## src/rtl/dmem_pkg.sv

```systemverilog
// rtl/dmem_pkg.sv - shared types and helpers for the data-memory arbiter
package dmem_pkg;

  typedef enum logic [1:0] {
    IDLE   = 2'd0,
    ACCESS = 2'd1,
    WAIT   = 2'd2,
    DONE   = 2'd3
  } state_t;

  localparam int DEF_AW = 8;
  localparam int DEF_DW = 8;

  // Width of a core index; a single core still needs one bit
  function automatic int idx_width(input int n);
    return (n > 1) ? $clog2(n) : 1;
  endfunction

endpackage

```

## src/rtl/dmem_arbiter_rr_picker.sv

```systemverilog
// rtl/dmem_arbiter_rr_picker.sv - combinational round-robin winner select
module rr_picker #(
  parameter int N  = 2,
  parameter int IW = 1
) (
  input  logic [N-1:0]  req,
  input  logic [IW-1:0] last,
  output logic [IW-1:0] win,
  output logic          valid
);

  // Scan last+1, last+2, ... modulo N and take the first requester
  always_comb begin
    win   = '0;
    valid = 1'b0;
    for (int k = 1; k <= N; k++) begin
      if (!valid && req[(int'(last) + k) % N]) begin
        valid = 1'b1;
        win   = IW'((int'(last) + k) % N);
      end
    end
  end

endmodule

```

## src/rtl/dmem_arbiter.sv

```systemverilog
// rtl/dmem_arbiter.sv - round-robin sharing of one byte-wide sync RAM between cores
module dmem_arbiter
  import dmem_pkg::*;
#(
  parameter int NCORES = 2,
  parameter int AW     = DEF_AW,
  parameter int DW     = DEF_DW
) (
  input  logic                 clk,
  input  logic                 rst,
  input  logic [NCORES-1:0]    rden,
  input  logic [NCORES-1:0]    wren,
  input  logic [NCORES*AW-1:0] Address,
  input  logic [NCORES*DW-1:0] Din,
  input  logic [DW-1:0]        RAMq,
  output logic [NCORES-1:0]    acq,
  output logic [DW-1:0]        Dq,
  output logic [AW-1:0]        RAMAddress,
  output logic [DW-1:0]        RAMDin,
  output logic                 RAMwren
);

  localparam int IW = idx_width(NCORES);

  state_t            state;
  logic [IW-1:0]     win_q;
  logic [IW-1:0]     last;
  logic              is_write;
  logic [NCORES-1:0] req;
  logic [IW-1:0]     pick;
  logic              pick_valid;

  // A core requests on either enable; write wins when both are set
  always_comb begin
    req = rden | wren;
  end

  rr_picker #(
    .N  (NCORES),
    .IW (IW)
  ) u_picker (
    .req   (req),
    .last  (last),
    .win   (pick),
    .valid (pick_valid)
  );

  // Transaction sequencer: arbitrate in IDLE, drive RAM, capture data, ack, advance pointer
  always_ff @(posedge clk) begin
    if (rst) begin
      state      <= IDLE;
      win_q      <= '0;
      last       <= IW'(NCORES - 1);
      is_write   <= 1'b0;
      acq        <= '0;
      Dq         <= '0;
      RAMAddress <= '0;
      RAMDin     <= '0;
      RAMwren    <= 1'b0;
    end else begin
      case (state)
        IDLE: begin
          if (pick_valid) begin
            win_q      <= pick;
            RAMAddress <= Address[pick*AW +: AW];
            RAMDin     <= Din[pick*DW +: DW];
            RAMwren    <= wren[pick];
            is_write   <= wren[pick];
            state      <= ACCESS;
          end
        end
        ACCESS: begin
          RAMwren <= 1'b0;
          state   <= WAIT;
        end
        WAIT: begin
          if (!is_write) begin
            Dq <= RAMq;
          end
          acq[win_q] <= 1'b1;
          state      <= DONE;
        end
        DONE: begin
          acq   <= '0;
          last  <= win_q;
          state <= IDLE;
        end
        default: begin
          state <= IDLE;
        end
      endcase
    end
  end

endmodule

```

## config.mk

```make
export PLATFORM = ihp-sg13g2
export DESIGN_NAME = dmem_arbiter
export DESIGN_NICKNAME = d
export VERILOG_FILES = /design/src/rtl/dmem_pkg.sv /design/src/rtl/dmem_arbiter_rr_picker.sv /design/src/rtl/dmem_arbiter.sv
export SDC_FILE = /design/constraint.sdc
export NUM_CORES = 1
export LEC_CHECK = 0
export ABC_AREA = 1
export BUFFER_PORTS_ARGS = -buffer_cell sg13g2_buf_2
export CAP_MARGIN = 10
export CORE_MARGIN = 20
export CORE_UTILIZATION = 51
export DETAILED_ROUTE_END_ITERATION = 16
export GPL_TIMING_DRIVEN = 1
export PLACE_DENSITY = 0.86
export SLEW_MARGIN = 25
export SYNTH_ARGS = -nofsm -noshare
export SYNTH_HDL_FRONTEND = slang
export SYNTH_HIERARCHICAL = 1
export SYNTH_SLANG_ARGS = --single-unit
```

## constraint.sdc

```tcl
create_clock -name clk -period 1.47 [get_ports clk]
set_clock_uncertainty 0.15 [all_clocks]
set_input_delay 0.441 -clock clk [delete_from_list [all_inputs] [get_ports clk]]
set_output_delay 0.441 -clock clk [all_outputs]
set_load 0.1 [all_outputs]
```

# After elaboration in Yosys (flattened, before gate mapping)
# Index checks and enable logic that the tools add are counted.
[word_totals] reg_bits=32 latch_bits=0 ramBits=0 rom_bits=0 input_bits=46 elab_cells=55 memories=0
[op_classes] add_sub_neg=2 multipliers=0 div_mod_pow=0 n_lt_le_gt_ge=5 eq_ne=4 shifts=2 muxes=19 bitwise_logic=5 reduce_logical=9
[op_table] op="$shiftx 16x5->8" count=2
[op_table] op="$mux 1" count=14
[op_table] op="$pmux 2 s4" count=1
[op_table] op="$lt 2x3->1 const B" count=2
[op_table] op="$reduce_and 2->1" count=3
[op_table] op="$eq 2x2->1 const B" count=2
[op_table] op="$lt 1x2->1 const B" count=2
[op_table] op="$or 2x2->2" count=2
[op_table] op="$pmux 2 s2" count=1
[op_table] op="$reduce_bool 2->1" count=2
[op_table] op="$add 1x1->1 const B" count=2
[op_table] op="$and 1x1->1 const A" count=2
[op_table] op="$eq 2x1->1 const B" count=1
[op_table] op="$logic_and 1x1->1" count=2
[op_table] op="$logic_not 2->1" count=1
[op_table] op="$mux 2" count=1
[op_table] op="$ne 2x2->1 const B" count=1
[op_table] op="$pmux 1 s2" count=1
[op_table] op="$demux 1 s1" count=1
[op_table] op="$ge 1x1->1 const B" count=1
[op_table] op="$logic_not 1->1" count=1
[op_table] op="$not 1->1" count=1

# Logic depth before layout (Yosys ltp)
# Gate-level depths: netlist (run 1).
[logic_depth] depth_word=13 ltp_mapped=9 mapped_depth_nobuf=8

# Modules after synthesis
# Netlist (run 1), hierarchy kept.
[by_module_without_submodules] module="dmem_arbiter" n_inst=1 cells_each=215 area_per_inst_um2=3320.4 seq_area_each_um2=1567.6
[by_module_without_submodules] module="rr_picker" n_inst=1 cells_each=3 area_per_inst_um2=34.5 seq_area_each_um2=0.0

# Worst setup path before layout (run 1)
# No wires, ideal clock.
[synth_timing] kind="input-to-reg" startpoint="input port wren[1]" endpoint="register is_write" setup_time_ps=126 arrival_ps=1032 t_required_ps=1194 path_slack_ps=162 cell_stages=8 path_buffers=2 path_cell_list="or2_1 -> inv_4 -> nand2b_1 -> nand3_1 -> buf_8 -> buf_16 -> nand2_1 -> a21oi_1"
[synth_lines] element="start, declared" line="dmem_arbiter.sv:12" rtl="input logic [NCORES-1:0] wren,"
[synth_lines] element="$or 2x2->2 (*)" line="dmem_arbiter.sv:35" rtl="req = rden | wren;"
[synth_lines] element="$mux 1 (not written as such) (3 in a row)" line="dmem_arbiter_rr_picker.sv:17" rtl="if (!valid && req[(int'(last) + k) % N]) begin"
[synth_lines] element="$mux 1" line="dmem_arbiter_rr_picker.sv:17"
[synth_lines] element="$logic_not 1->1" line="dmem_arbiter_rr_picker.sv:17"
[synth_lines] element="$logic_and 1x1->1" line="dmem_arbiter_rr_picker.sv:17"
[synth_lines] element="$mux 1 (*)" line="dmem_arbiter_rr_picker.sv:17"
[synth_lines] element="via pick_valid" line="dmem_arbiter.sv:31" rtl="logic pick_valid;"
[synth_lines] element="$reduce_and 2->1 (no line) (*)"
[synth_lines] element="end signal, assigned" line="dmem_arbiter.sv:68" rtl="is_write <= wren[pick];"
[synth_lines] element="end, declared" line="dmem_arbiter.sv:28" rtl="logic is_write;"
# Mark *: on every way through the listed nets, which the timed path passes. The rest lies on a longest branch. The select of a mux whose other input is x is not followed.
# A chain may end at the register's enable or synchronous reset.

# Worst setup path in the final report (run 1)
[layout_timing] startpoint="input port wren[1]" endpoint="register RAMDin[3]"
[layout_between] elab_chain_len=9
[layout_lines] element="$or 2x2->2 (*)" line="dmem_arbiter.sv:35"
[layout_lines] element="via req[1]" line="dmem_arbiter.sv:29" rtl="logic [NCORES-1:0] req;"
[layout_lines] element="$mux 1 (not written as such) (3 in a row)" line="dmem_arbiter_rr_picker.sv:17"
[layout_lines] element="$mux 1" line="dmem_arbiter_rr_picker.sv:17"
[layout_lines] element="$logic_not 1->1" line="dmem_arbiter_rr_picker.sv:17"
[layout_lines] element="$logic_and 1x1->1" line="dmem_arbiter_rr_picker.sv:17"
[layout_lines] element="$mux 1 (*)" line="dmem_arbiter_rr_picker.sv:17"
[layout_lines] element="via pick_valid" line="dmem_arbiter.sv:31"
[layout_lines] element="$reduce_and 2->1 (no line) (*)"
[layout_lines] element="end signal, assigned" line="dmem_arbiter.sv:66" rtl="RAMDin <= Din[pick*DW +: DW];"
[layout_lines] element="end, declared" line="dmem_arbiter.sv:19" rtl="output logic [DW-1:0] RAMDin,"
# Marked as above.

==> results of run 1 <==
## cell families (layout without fill, tap and decap cells)
logic type / count (synthesis) / after routing / synth area share [%]
buffers and inverters: 34 / 121 / 10.92
and+or+nand+nor: 116 / 116 / 32.50
other: 1 / 32 / 0.2163
AOI/OAI and AO/OA: 35 / 35 / 9.627
DFF: 32 / 32 / 46.73
## tightest hold or removal path: stages (launching register included)
cell and delay, ns:
dfrbpq_1 0.18, a21oi_1 0.04, nor2_1 0.03
## how the worst max path moves through the flow
| stage | startpoint | end | slack (ns) | cells after the start |
|---|---|---|---|---|
| floorplan | wren[1] | is_write | 0.16 | 8 |
| global placement | wren[1] | RAMDin[4] | 0.03 | 10 |
| detailed placement | wren[1] | RAMDin[3] | -0.05 | 10 |
| CTS | wren[1] | RAMDin[3] | 0.18 | 10 |
| global route | wren[0] | RAMDin[1] | 0.12 | 9 |
| finish | wren[1] | RAMDin[3] | 0.17 | 10 |
## synth_stat cells
library cell,instances
buf_4,2
or2_1,2
nor2_2,24
buf_2,2
o21ai_1,19
inv_4,3
tiehi,1
nor2_1,11
dfrbpq_1,32
nor3_2,1
nor3_1,1
nand2_2,12
nand3_1,1
nand2_1,46
inv_2,1
nand3b_1,1
a21oi_2,1
nand2b_2,12
a21oi_1,15
buf_16,2
nand2b_1,5
buf_1,2
inv_1,19
buf_8,3
## state kept, by name, summed over array words and instances (netlist names)
| register | count |
|---|---|
| RAMAddress | 8 |
| Dq | 8 |
| state | 2 |
| RAMDin | 8 |
| acq | 2 |
| RAMwren | 1 |
| last | 1 |
| is_write | 1 |
| win_q | 1 |
## routing by layer
layer	routed length (um)	vias to the layer above	track usage, %	share of wire [%]
Metal1	-	901	-	-
Metal2	4161	632	18.82	63
Metal3	2313	15	8.475	35
Metal4	91	0	0	1.4
Metal5	0	-	0	0
## metrics by stage
step | instance area, sq um | hold WS [ns] | utilization, % | TNS [ns] | total power, mW
6_report | 4345 | 0.1332 | 71.28 | 0 | 2.302
5_1_grt | 4345 | 0.1498 | 71.28 | 0 | 2.392
4_1_cts | 4345 | 0.1405 | 71.28 | 0 | 2.323
3_5_place_dp | 4215 | 0.1306 | 69.14 | -0.1681 | 1.900
3_3_place_gp | 4215 | 0.1248 | 69.14 | 0 | 1.888
2_1_floorplan | 3580 | 0.1376 | - | 0 | 1.780
## power groups by stage
stage	combinational (mW)	sequential [mW]	clock, mW
floorplan	0.253	1.53	0
global placement	0.582	1.31	0
detailed placement	0.593	1.31	0
CTS	0.594	1.30	0.434
global route	0.630	1.30	0.463
finish	0.590	1.29	0.418
## area by class of cell
cell class | count | area (sq um) | share of cell area (%)
Clock buffer | 9 | 130.6 | 3.006
Inverter | 23 | 143.3 | 3.299
Multi-Input combinational cell | 151 | 1413 | 32.53
Sequential cell | 32 | 1568 | 36.08
Tie cell | 32 | 232.2 | 5.344
Timing Repair Buffer | 89 | 858.2 | 19.75
==> metrics, run 1 <==
io pins 73; minimum clock period approximately 1.3 ns; initial antenna violation count 0; Top delay family on crit path simple AND/OR/NAND/NOR gates; final std cells w/o fill 336; Max Clk Rate 770.1 MHz; row count 20; CTS Sinks 32; area leader, netlist dfrbpq_1; CP Launch Type input pin; Die Y-Extent roughly 120 um; final hold viol count 0; crit path kind in -> reg; synthesized flop and latch total 32; Skew-Pair Late Insertion Delay around 0.22 ns; clock slew seen by the registers of the worst setup and hold paths 0.04 ns; Iteration-0 DRC Markers 66; placed cell count 327; Worst Hold Depth 2; Critical Path End Type flip-flop; cell mode on critical path nand2b_1; clock share of power 18.1%; Leakage ~130 nW; pre-CTS setup slack -0.05390 ns; Via Count 1548; share of power burned in registers between 50% and 60%; Switching Share about 27%; clk root buf buf_4; unrepaired setup endpoints after global routing false; Core Footprint 6096 sq um; Final setup viols 0; GR Util All Layers under 10%; layout filler cell count 324; CP cell instances buf_2, or2_1, inv_4, nand2b_1, nand3_1, buf_8, buf_1, nand2b_1, nand2_1, nor2_1; CP max stage delay roughly 0.14 ns; hold path start acq[0]; share of layout cells above drive strength 1 between 40% and 50%; Setup WS post-layout 0.1715 ns; Well-Tap Cells 0; max-fanout violation count 0; # H-tree levels 3; Int Pwr 1.681 mW; area grow syn2layout 29.53%; mapped cell area 3355 sq um; gpl congestion 0.4938; Antenna Nets Post-Route 0; largest cells by area after synthesis dfrbpq_1 (47%), nand2_1 (10%), nor2_2 (7.8%); post_cts resized 0; worst reg2reg startpoint state[1]; Buffers on Ports about 70; # DRC 0; Reg2Reg Setup Slack between 0.3 and 0.4 ns; CTS Buf Count 9; Hold Buf Count CTS 0; Initial Utilization 55.03%; Hold Path Sink acq[0]; Vias/cell about 4.6; total routed wirelength 6565 um; status completed; DIE WIDTH 121.1 um; Worst R2R End RAMDin[3]; full die area between 10000 and 15000 sq um; largest net degree at the start of global routing 9; Slew Limit Fails 0; # diodes 0; Peak VDD IR 5.883 mV; commonest non-fill, non-tap cell in the layout buf_2; PwrDens 529.7 nW/um^2; worst-case clock buffer depth 2; Seq/Total Area, Yosys 46.73%; worst-margin pin slew approximately 0.33 ns; Critical Path RT between 1 and 1.5 ns; Post-DP HPWL 5530 um; grt ovf 0; Avg Inst Size Synth 15.39 sq um; combinational power share 25.6%; CTS tree built; first-pass GRT wire length 10190 um; post-synth top area share between 40% and 50%; most frequent cells in the layout buf_2 (77), nand2_1 (46), dfrbpq_1 (32), tiehi (32), nor2_2 (24); worst hold path type reg -> reg; Gate Count Post-Synth 218; crit path DAT 1.26 ns; critical path's slowest cell buf_1; final clock period utilization by the worst path 88.33%; Post-CTS Setup Repair Bufs 0; Slew Limit Headroom 86.96%; Final #Nets about 380; WL/cell 19.54 um; Crit path buffers/inverters 4; worst reg2reg path depth 7; vias in the first global route 1646; Net Switching 0.6206 mW; Synth cell types 24; YS warnings 4; first-pass iteration count of the detailed router 4; MaxCap Viol Count 0; crit path max fanout 8
Power figures use the tool's default switching activity.
==> run 2: changes to the inputs <==
- CORE_ASPECT_RATIO: not set -> 1.25
==> run 2 against run 1 <==
Register-to-register slack worse by 0.05 ns; utilization decreased by 2.0 points; flip-flop and latch count unchanged; routed wire length is 1.2% higher; total power fell by 0.14%; sequential power about the same; fmax decreased by 3.2%; clock-buffer cell count unchanged; first-iteration DRC count increased by 67%; critical path depth increased by 1; clock power shrank 1%; via count grew 2.3%; critical path type unchanged; largest power group unchanged; highest routed layer unchanged.
==> metrics, run 2 (synthesis gave the netlist of run 1 again) <==
status completed; worst-case clock buffer depth 2 (unchanged); Max Clk Rate 745.2 MHz (-3.2%); crit path DAT 1.30 ns (+0.04 ns); vias in the first global route 1649 (+0.18%); first-pass GRT wire length 10300 um (+1.1%); Final setup viols 0 (unchanged); Antenna Nets Post-Route 0 (unchanged); final std cells w/o fill 334 (-0.60%); most frequent cells in the layout buf_2 (76), nand2_1 (46), dfrbpq_1 (32), tiehi (32), nor2_2 (24); worst-margin pin slew 0.2978 ns (-0.02916 ns); PwrDens 530.3 nW/um^2 (+0.11%); # H-tree levels 3 (unchanged); # DRC 0 (unchanged); worst hold path type reg -> reg; CTS tree built; Hold Buf Count CTS 0 (unchanged); row count 23 (+15%); max-fanout violation count 0 (unchanged); Final #Nets 382 (-0.52%); Core Footprint 6260 sq um (+2.7%); cell mode on critical path buf_2; placed cell areas 4202 sq um (-0.30%); Vias/cell 4.743 (+2.9%); CP Launch Type input pin; Die Y-Extent 130.7 um (+7.9%); hold slack 0.1363 ns (+0.003107 ns); area grow syn2layout 29.20%; Well-Tap Cells 0 (unchanged); area taken by multi-input logic gates 1413 sq um (unchanged); CTS Sinks 32 (unchanged); io pins 73 (unchanged); placed cell count 325 (-0.61%); Peak VDD IR 4.435 mV (-25%); critical path's slowest cell buf_2; DIE WIDTH 112.5 um (-7.1%); Leakage 143.5 nW (+7.2%); Slew Limit Fails 0 (unchanged); minimum clock period 1.342 ns (+0.04349 ns); grt ovf 0 (unchanged); Via Count 1584 (+2.3%); unrepaired setup endpoints after global routing false; final instance area 4335 sq um (-0.25%); final clock period utilization by the worst path 91.29% (+3.0 points); Skew-Pair Late Insertion Delay 0.22 ns (about the same); total routed wirelength 6647 um (+1.2%); Critical Path End Type flip-flop; Iteration-0 DRC Markers 110 (+67%); biggest regs Dq: 8 flops, RAMAddress: 8 flops, RAMDin: 8 flops; final hold viol count 0 (unchanged); GR Util All Layers 6.535% (+0.043 points); Top delay family on crit path simple AND/OR/NAND/NOR gates; WL/cell 19.90 um (+1.9%); Crit path buffers/inverters 5 (+1); clock slew seen by the registers of the worst setup and hold paths 0.03 ns (about the same); MaxCap Viol Count 0 (unchanged); Initial Utilization 53.59% (-1.4 points); initial antenna violation count 0 (unchanged); Post-DP HPWL 5561 um (+0.56%); Slew Limit Headroom 88.13% (+1.2 points); CTS Buf Count 9 (unchanged); commonest non-fill, non-tap cell in the layout buf_2; post-layout util 69.25% (-2.0 points); CP max stage delay 0.14 ns (about the same); Buffers on Ports 72 (unchanged); Setup WS post-layout 0.1280 ns (-0.04349 ns); register area 1568 sq um (unchanged); pre-CTS setup slack -0.1774 ns (-0.1235 ns); first-pass iteration count of the detailed router 4 (unchanged); layout filler cell count 336 (+3.7%); # diodes 0 (unchanged); Post-CTS Setup Repair Bufs 0 (unchanged); full die area 14710 sq um (+0.27%); Critical Path RT 1.43 ns (about the same); share of layout cells above drive strength 1 43.71% (+0.56 points); gpl congestion 0.5363 (+8.6%); clk root buf buf_4; crit path kind in -> reg; largest net degree at the start of global routing 9 (unchanged); post_cts resized 0 (unchanged); CP cell instances buf_2, or2_1, inv_4, nand2b_1, nand3_1, buf_8, buf_4, buf_2, nand2b_2, nand2_2, nor2_2; crit path max fanout 8 (unchanged)
run 2: changes by cell type in the layout (fill, tap and decap cells not counted):
cell and delta:
buf_2 -1, buf_4 +3, buf_1 -3, buf_8 -1
run 2: cell type report:
| cell class | count | area share, % |
|---|---|---|
| sequential | 32 | 36.17 |
| multi-input combinational | 151 | 32.61 |
| timing repair buffer | 87 | 19.55 |
| tie | 32 | 5.358 |
| inverter | 23 | 3.307 |
| clock buffer | 9 | 3.014 |
run 2: path summary, 6_finish.rpt:
kind	from	endpoint	slack, ns	depth (start not counted)
worst max-delay path	wren[1]	RAMAddress[4]	0.13	11
worst min-delay path	acq[0]	acq[0]	0.14	2
worst max register to register	state[1]	RAMAddress[5]	0.31	8
worst min register to register	acq[0]	acq[0]	0.14	2
run 2: layer usage:
metal   wire (um)  vias up  part of all wire (%)  track usage [%]
Metal1          -      895                     -                -
Metal2       3840      664                    58            16.97
Metal3       2725       25                    41            9.955
Metal4         82        0                   1.2                0
Metal5          0        -                     0                0
run 2: report_power, final:
part           switching (mW)  internal (mW)
Clock                   0.191          0.223
Combinational           0.400          0.188
Sequential             0.0278           1.27
Total                   0.618           1.68
run 2: worst min-delay path, delay by kind of cell, from the launching register on:
kind             cells  cell delay, ns
AND/OR/NAND/NOR      1            0.03
flip-flops           1            0.18
AO/OA/AOI/OAI        1            0.05
run 2: stage by stage:
step           TNS, ns  power, mW
3_3_place_gp         0      1.883
4_1_cts              0      2.314
6_report             0      2.299
5_1_grt              0      2.387
3_5_place_dp   -0.8334      1.898
2_1_floorplan        0      1.780
==> run 3: changes to the inputs <==
- PLACE_DENSITY: 0.86 -> not set
- PLACE_DENSITY_LB_ADDON: not set -> 0.1
==> run 3 against run 2 <==
Clock-buffer cell count stayed put; first-iteration DRC count fell by 22%; utilization decreased by 0.61 points.
==> metrics, run 3 (synthesis gave the netlist of run 1 again) <==
biggest regs Dq: 8 flops, RAMAddress: 8 flops, RAMDin: 8 flops; largest net degree at the start of global routing 9 (unchanged); post-layout util 68.64% (-0.61 points); Metal4 wire length 39 um (-52%); final hold viol count 0 (unchanged); unrepaired setup endpoints after global routing false; Via Count 1516 (-4.3%); Buffers on Ports 72 (unchanged); WL/cell 18.68 um (-6.1%); worst reg2reg path depth 7 (-1); DR WL Metal3 2712 um (-0.48%); grt ovf 0 (unchanged); Die Y-Extent 130.7 um (unchanged); first-pass GRT wire length 9950 um (-3.4%); GR Util All Layers 6.332% (-0.20 points); clock slew seen by the registers of the worst setup and hold paths 0.04 ns (about the same); Switching Share 26.64% (-0.25 points); Post-DP HPWL 5253 um (-5.5%); CP max stage delay 0.18 ns (+0.04 ns); Max Clk Rate 802.2 MHz (+7.7%); Fin Setup TNS 0 ns (unchanged); DIE WIDTH 112.5 um (unchanged); Crit path buffers/inverters 2 (-3); Final #Nets 384 (+0.52%); Top delay family on crit path simple AND/OR/NAND/NOR gates; full die area 14710 sq um (unchanged); vias in the first global route 1656 (+0.42%); MaxCap Viol Count 0 (unchanged); CTS tree built; Crit path depth 8 (-3); initial antenna violation count 0 (unchanged); first-pass iteration count of the detailed router 4 (unchanged); worst-margin pin slew 0.3232 ns (+0.02547 ns); crit path kind in -> reg; Iteration-0 DRC Markers 86 (-22%); Critical Path End Type flip-flop; Antenna Nets Post-Route 0 (unchanged); placed cell areas 4166 sq um (-0.86%); hold slack 0.1319 ns (-0.004462 ns); clk root buf buf_4; max-fanout violation count 0 (unchanged); # DRC 0 (unchanged); most frequent cells in the layout buf_2 (78), nand2_1 (46), dfrbpq_1 (32), tiehi (32), nor2_2 (24); PwrDens 529.8 nW/um^2 (about the same); area grow syn2layout 28.07%; row count 23 (unchanged); crit path DAT 1.19 ns (-0.11 ns); Worst Hold Depth 2 (unchanged); Slew Limit Fails 0 (unchanged); placed cell count 327 (+0.62%); worst-case clock buffer depth 2 (unchanged); status completed; Net Switching 0.6064 mW (-1.9%); Post-CTS Setup Repair Bufs 0 (unchanged); total routed wirelength 6278 um (-5.6%); Hold Buf Count CTS 0 (unchanged); share of power burned in registers 56.9% (+0.5 points); # H-tree levels 3 (unchanged); post_cts resized 0 (unchanged); Skew-Pair Late Insertion Delay 0.22 ns (about the same); Metal2 Routed Length 3526 um (-8.2%); cell mode on critical path nor2_1; share of layout cells above drive strength 1 42.86% (-0.86 points); Well-Tap Cells 0 (unchanged); final clock period utilization by the worst path 84.80% (-6.5 points); Int Pwr 1.670 mW (-0.62%); CTS Buf Count 9 (unchanged); Critical Path RT 1.42 ns (about the same); CTS Sinks 32 (unchanged); critical path's slowest cell buf_1; CP cell instances buf_2, or2_1, a21oi_2, buf_1, nand2_1, o21ai_1, nor2_1, nor2_1; final std cells w/o fill 336 (+0.60%); clock share of power 18.0% (about the same); Peak VDD IR 6.646 mV (+50%); Initial Utilization 53.59% (unchanged); Core Footprint 6260 sq um (unchanged); crit path max fanout 8 (unchanged); io pins 73 (unchanged); worst hold path type reg -> reg; CP Launch Type input pin; Final setup viols 0 (unchanged); gpl congestion 0.5500 (+2.6%); # diodes 0 (unchanged); commonest non-fill, non-tap cell in the layout buf_2; Leakage 142.6 nW (-0.65%); combinational power share 25.1% (-0.5 points); Slew Limit Headroom 87.11% (-1.0 points); minimum clock period 1.246 ns (-0.09546 ns); Vias/cell 4.512 (-4.9%); final instance area 4297 sq um (-0.88%)
## run 3: worst reg2reg max path: cells and delay by family (launching register included)
kind	cells	stage delay, ns
buffers and inverters	3	0.28
DFF	1	0.26
and+or+nand+nor	4	0.26
## run 3: power groups by stage
stage / clock network (mW) / logic, mW / registers [mW]
after floorplan: 0 / 0.253 / 1.53
after global placement: 0 / 0.571 / 1.31
after detailed placement: 0 / 0.575 / 1.31
after CTS: 0.430 / 0.576 / 1.30
after global routing: 0.458 / 0.615 / 1.30
final: 0.410 / 0.571 / 1.30
## run 3: path summary, 6_finish.rpt
| path | from | end | slack, ns |
|---|---|---|---|
| setup / recovery | wren[0] | RAMDin[1] | 0.22 |
| hold / removal | acq[1] | acq[1] | 0.13 |
| setup reg to reg | state[1] | RAMDin[1] | 0.40 |
| hold reg to reg | acq[1] | acq[1] | 0.13 |
## run 3: cell type report
cell class | count | area [sq um]
flip-flops and latches | 32 | 1568
multi-input cells | 151 | 1413
repair buffers | 89 | 809.2
fillers | 343 | 1963
tie cells | 32 | 232.2
inverters | 23 | 143.3
clock buffers | 9 | 130.6
## run 3: stage by stage
stage | total power, mW | worst slack (ns)
5_1_grt | 2.373 | 0.1104
2_1_floorplan | 1.780 | 0.1616
4_1_cts | 2.302 | 0.2206
6_report | 2.276 | 0.2235
3_3_place_gp | 1.877 | 0.01980
3_5_place_dp | 1.883 | -0.007765
## run 3: per-layer routing
| layer | track usage [%] | part of all wire, % | up-vias |
|---|---|---|---|
| Metal3 | 9.930 | 43 | 12 |
| Metal5 | 0 | 0 | - |
| Metal2 | 16.07 | 56 | 606 |
| Metal1 | - | - | 898 |
| Metal4 | 0 | 0.62 | 0 |
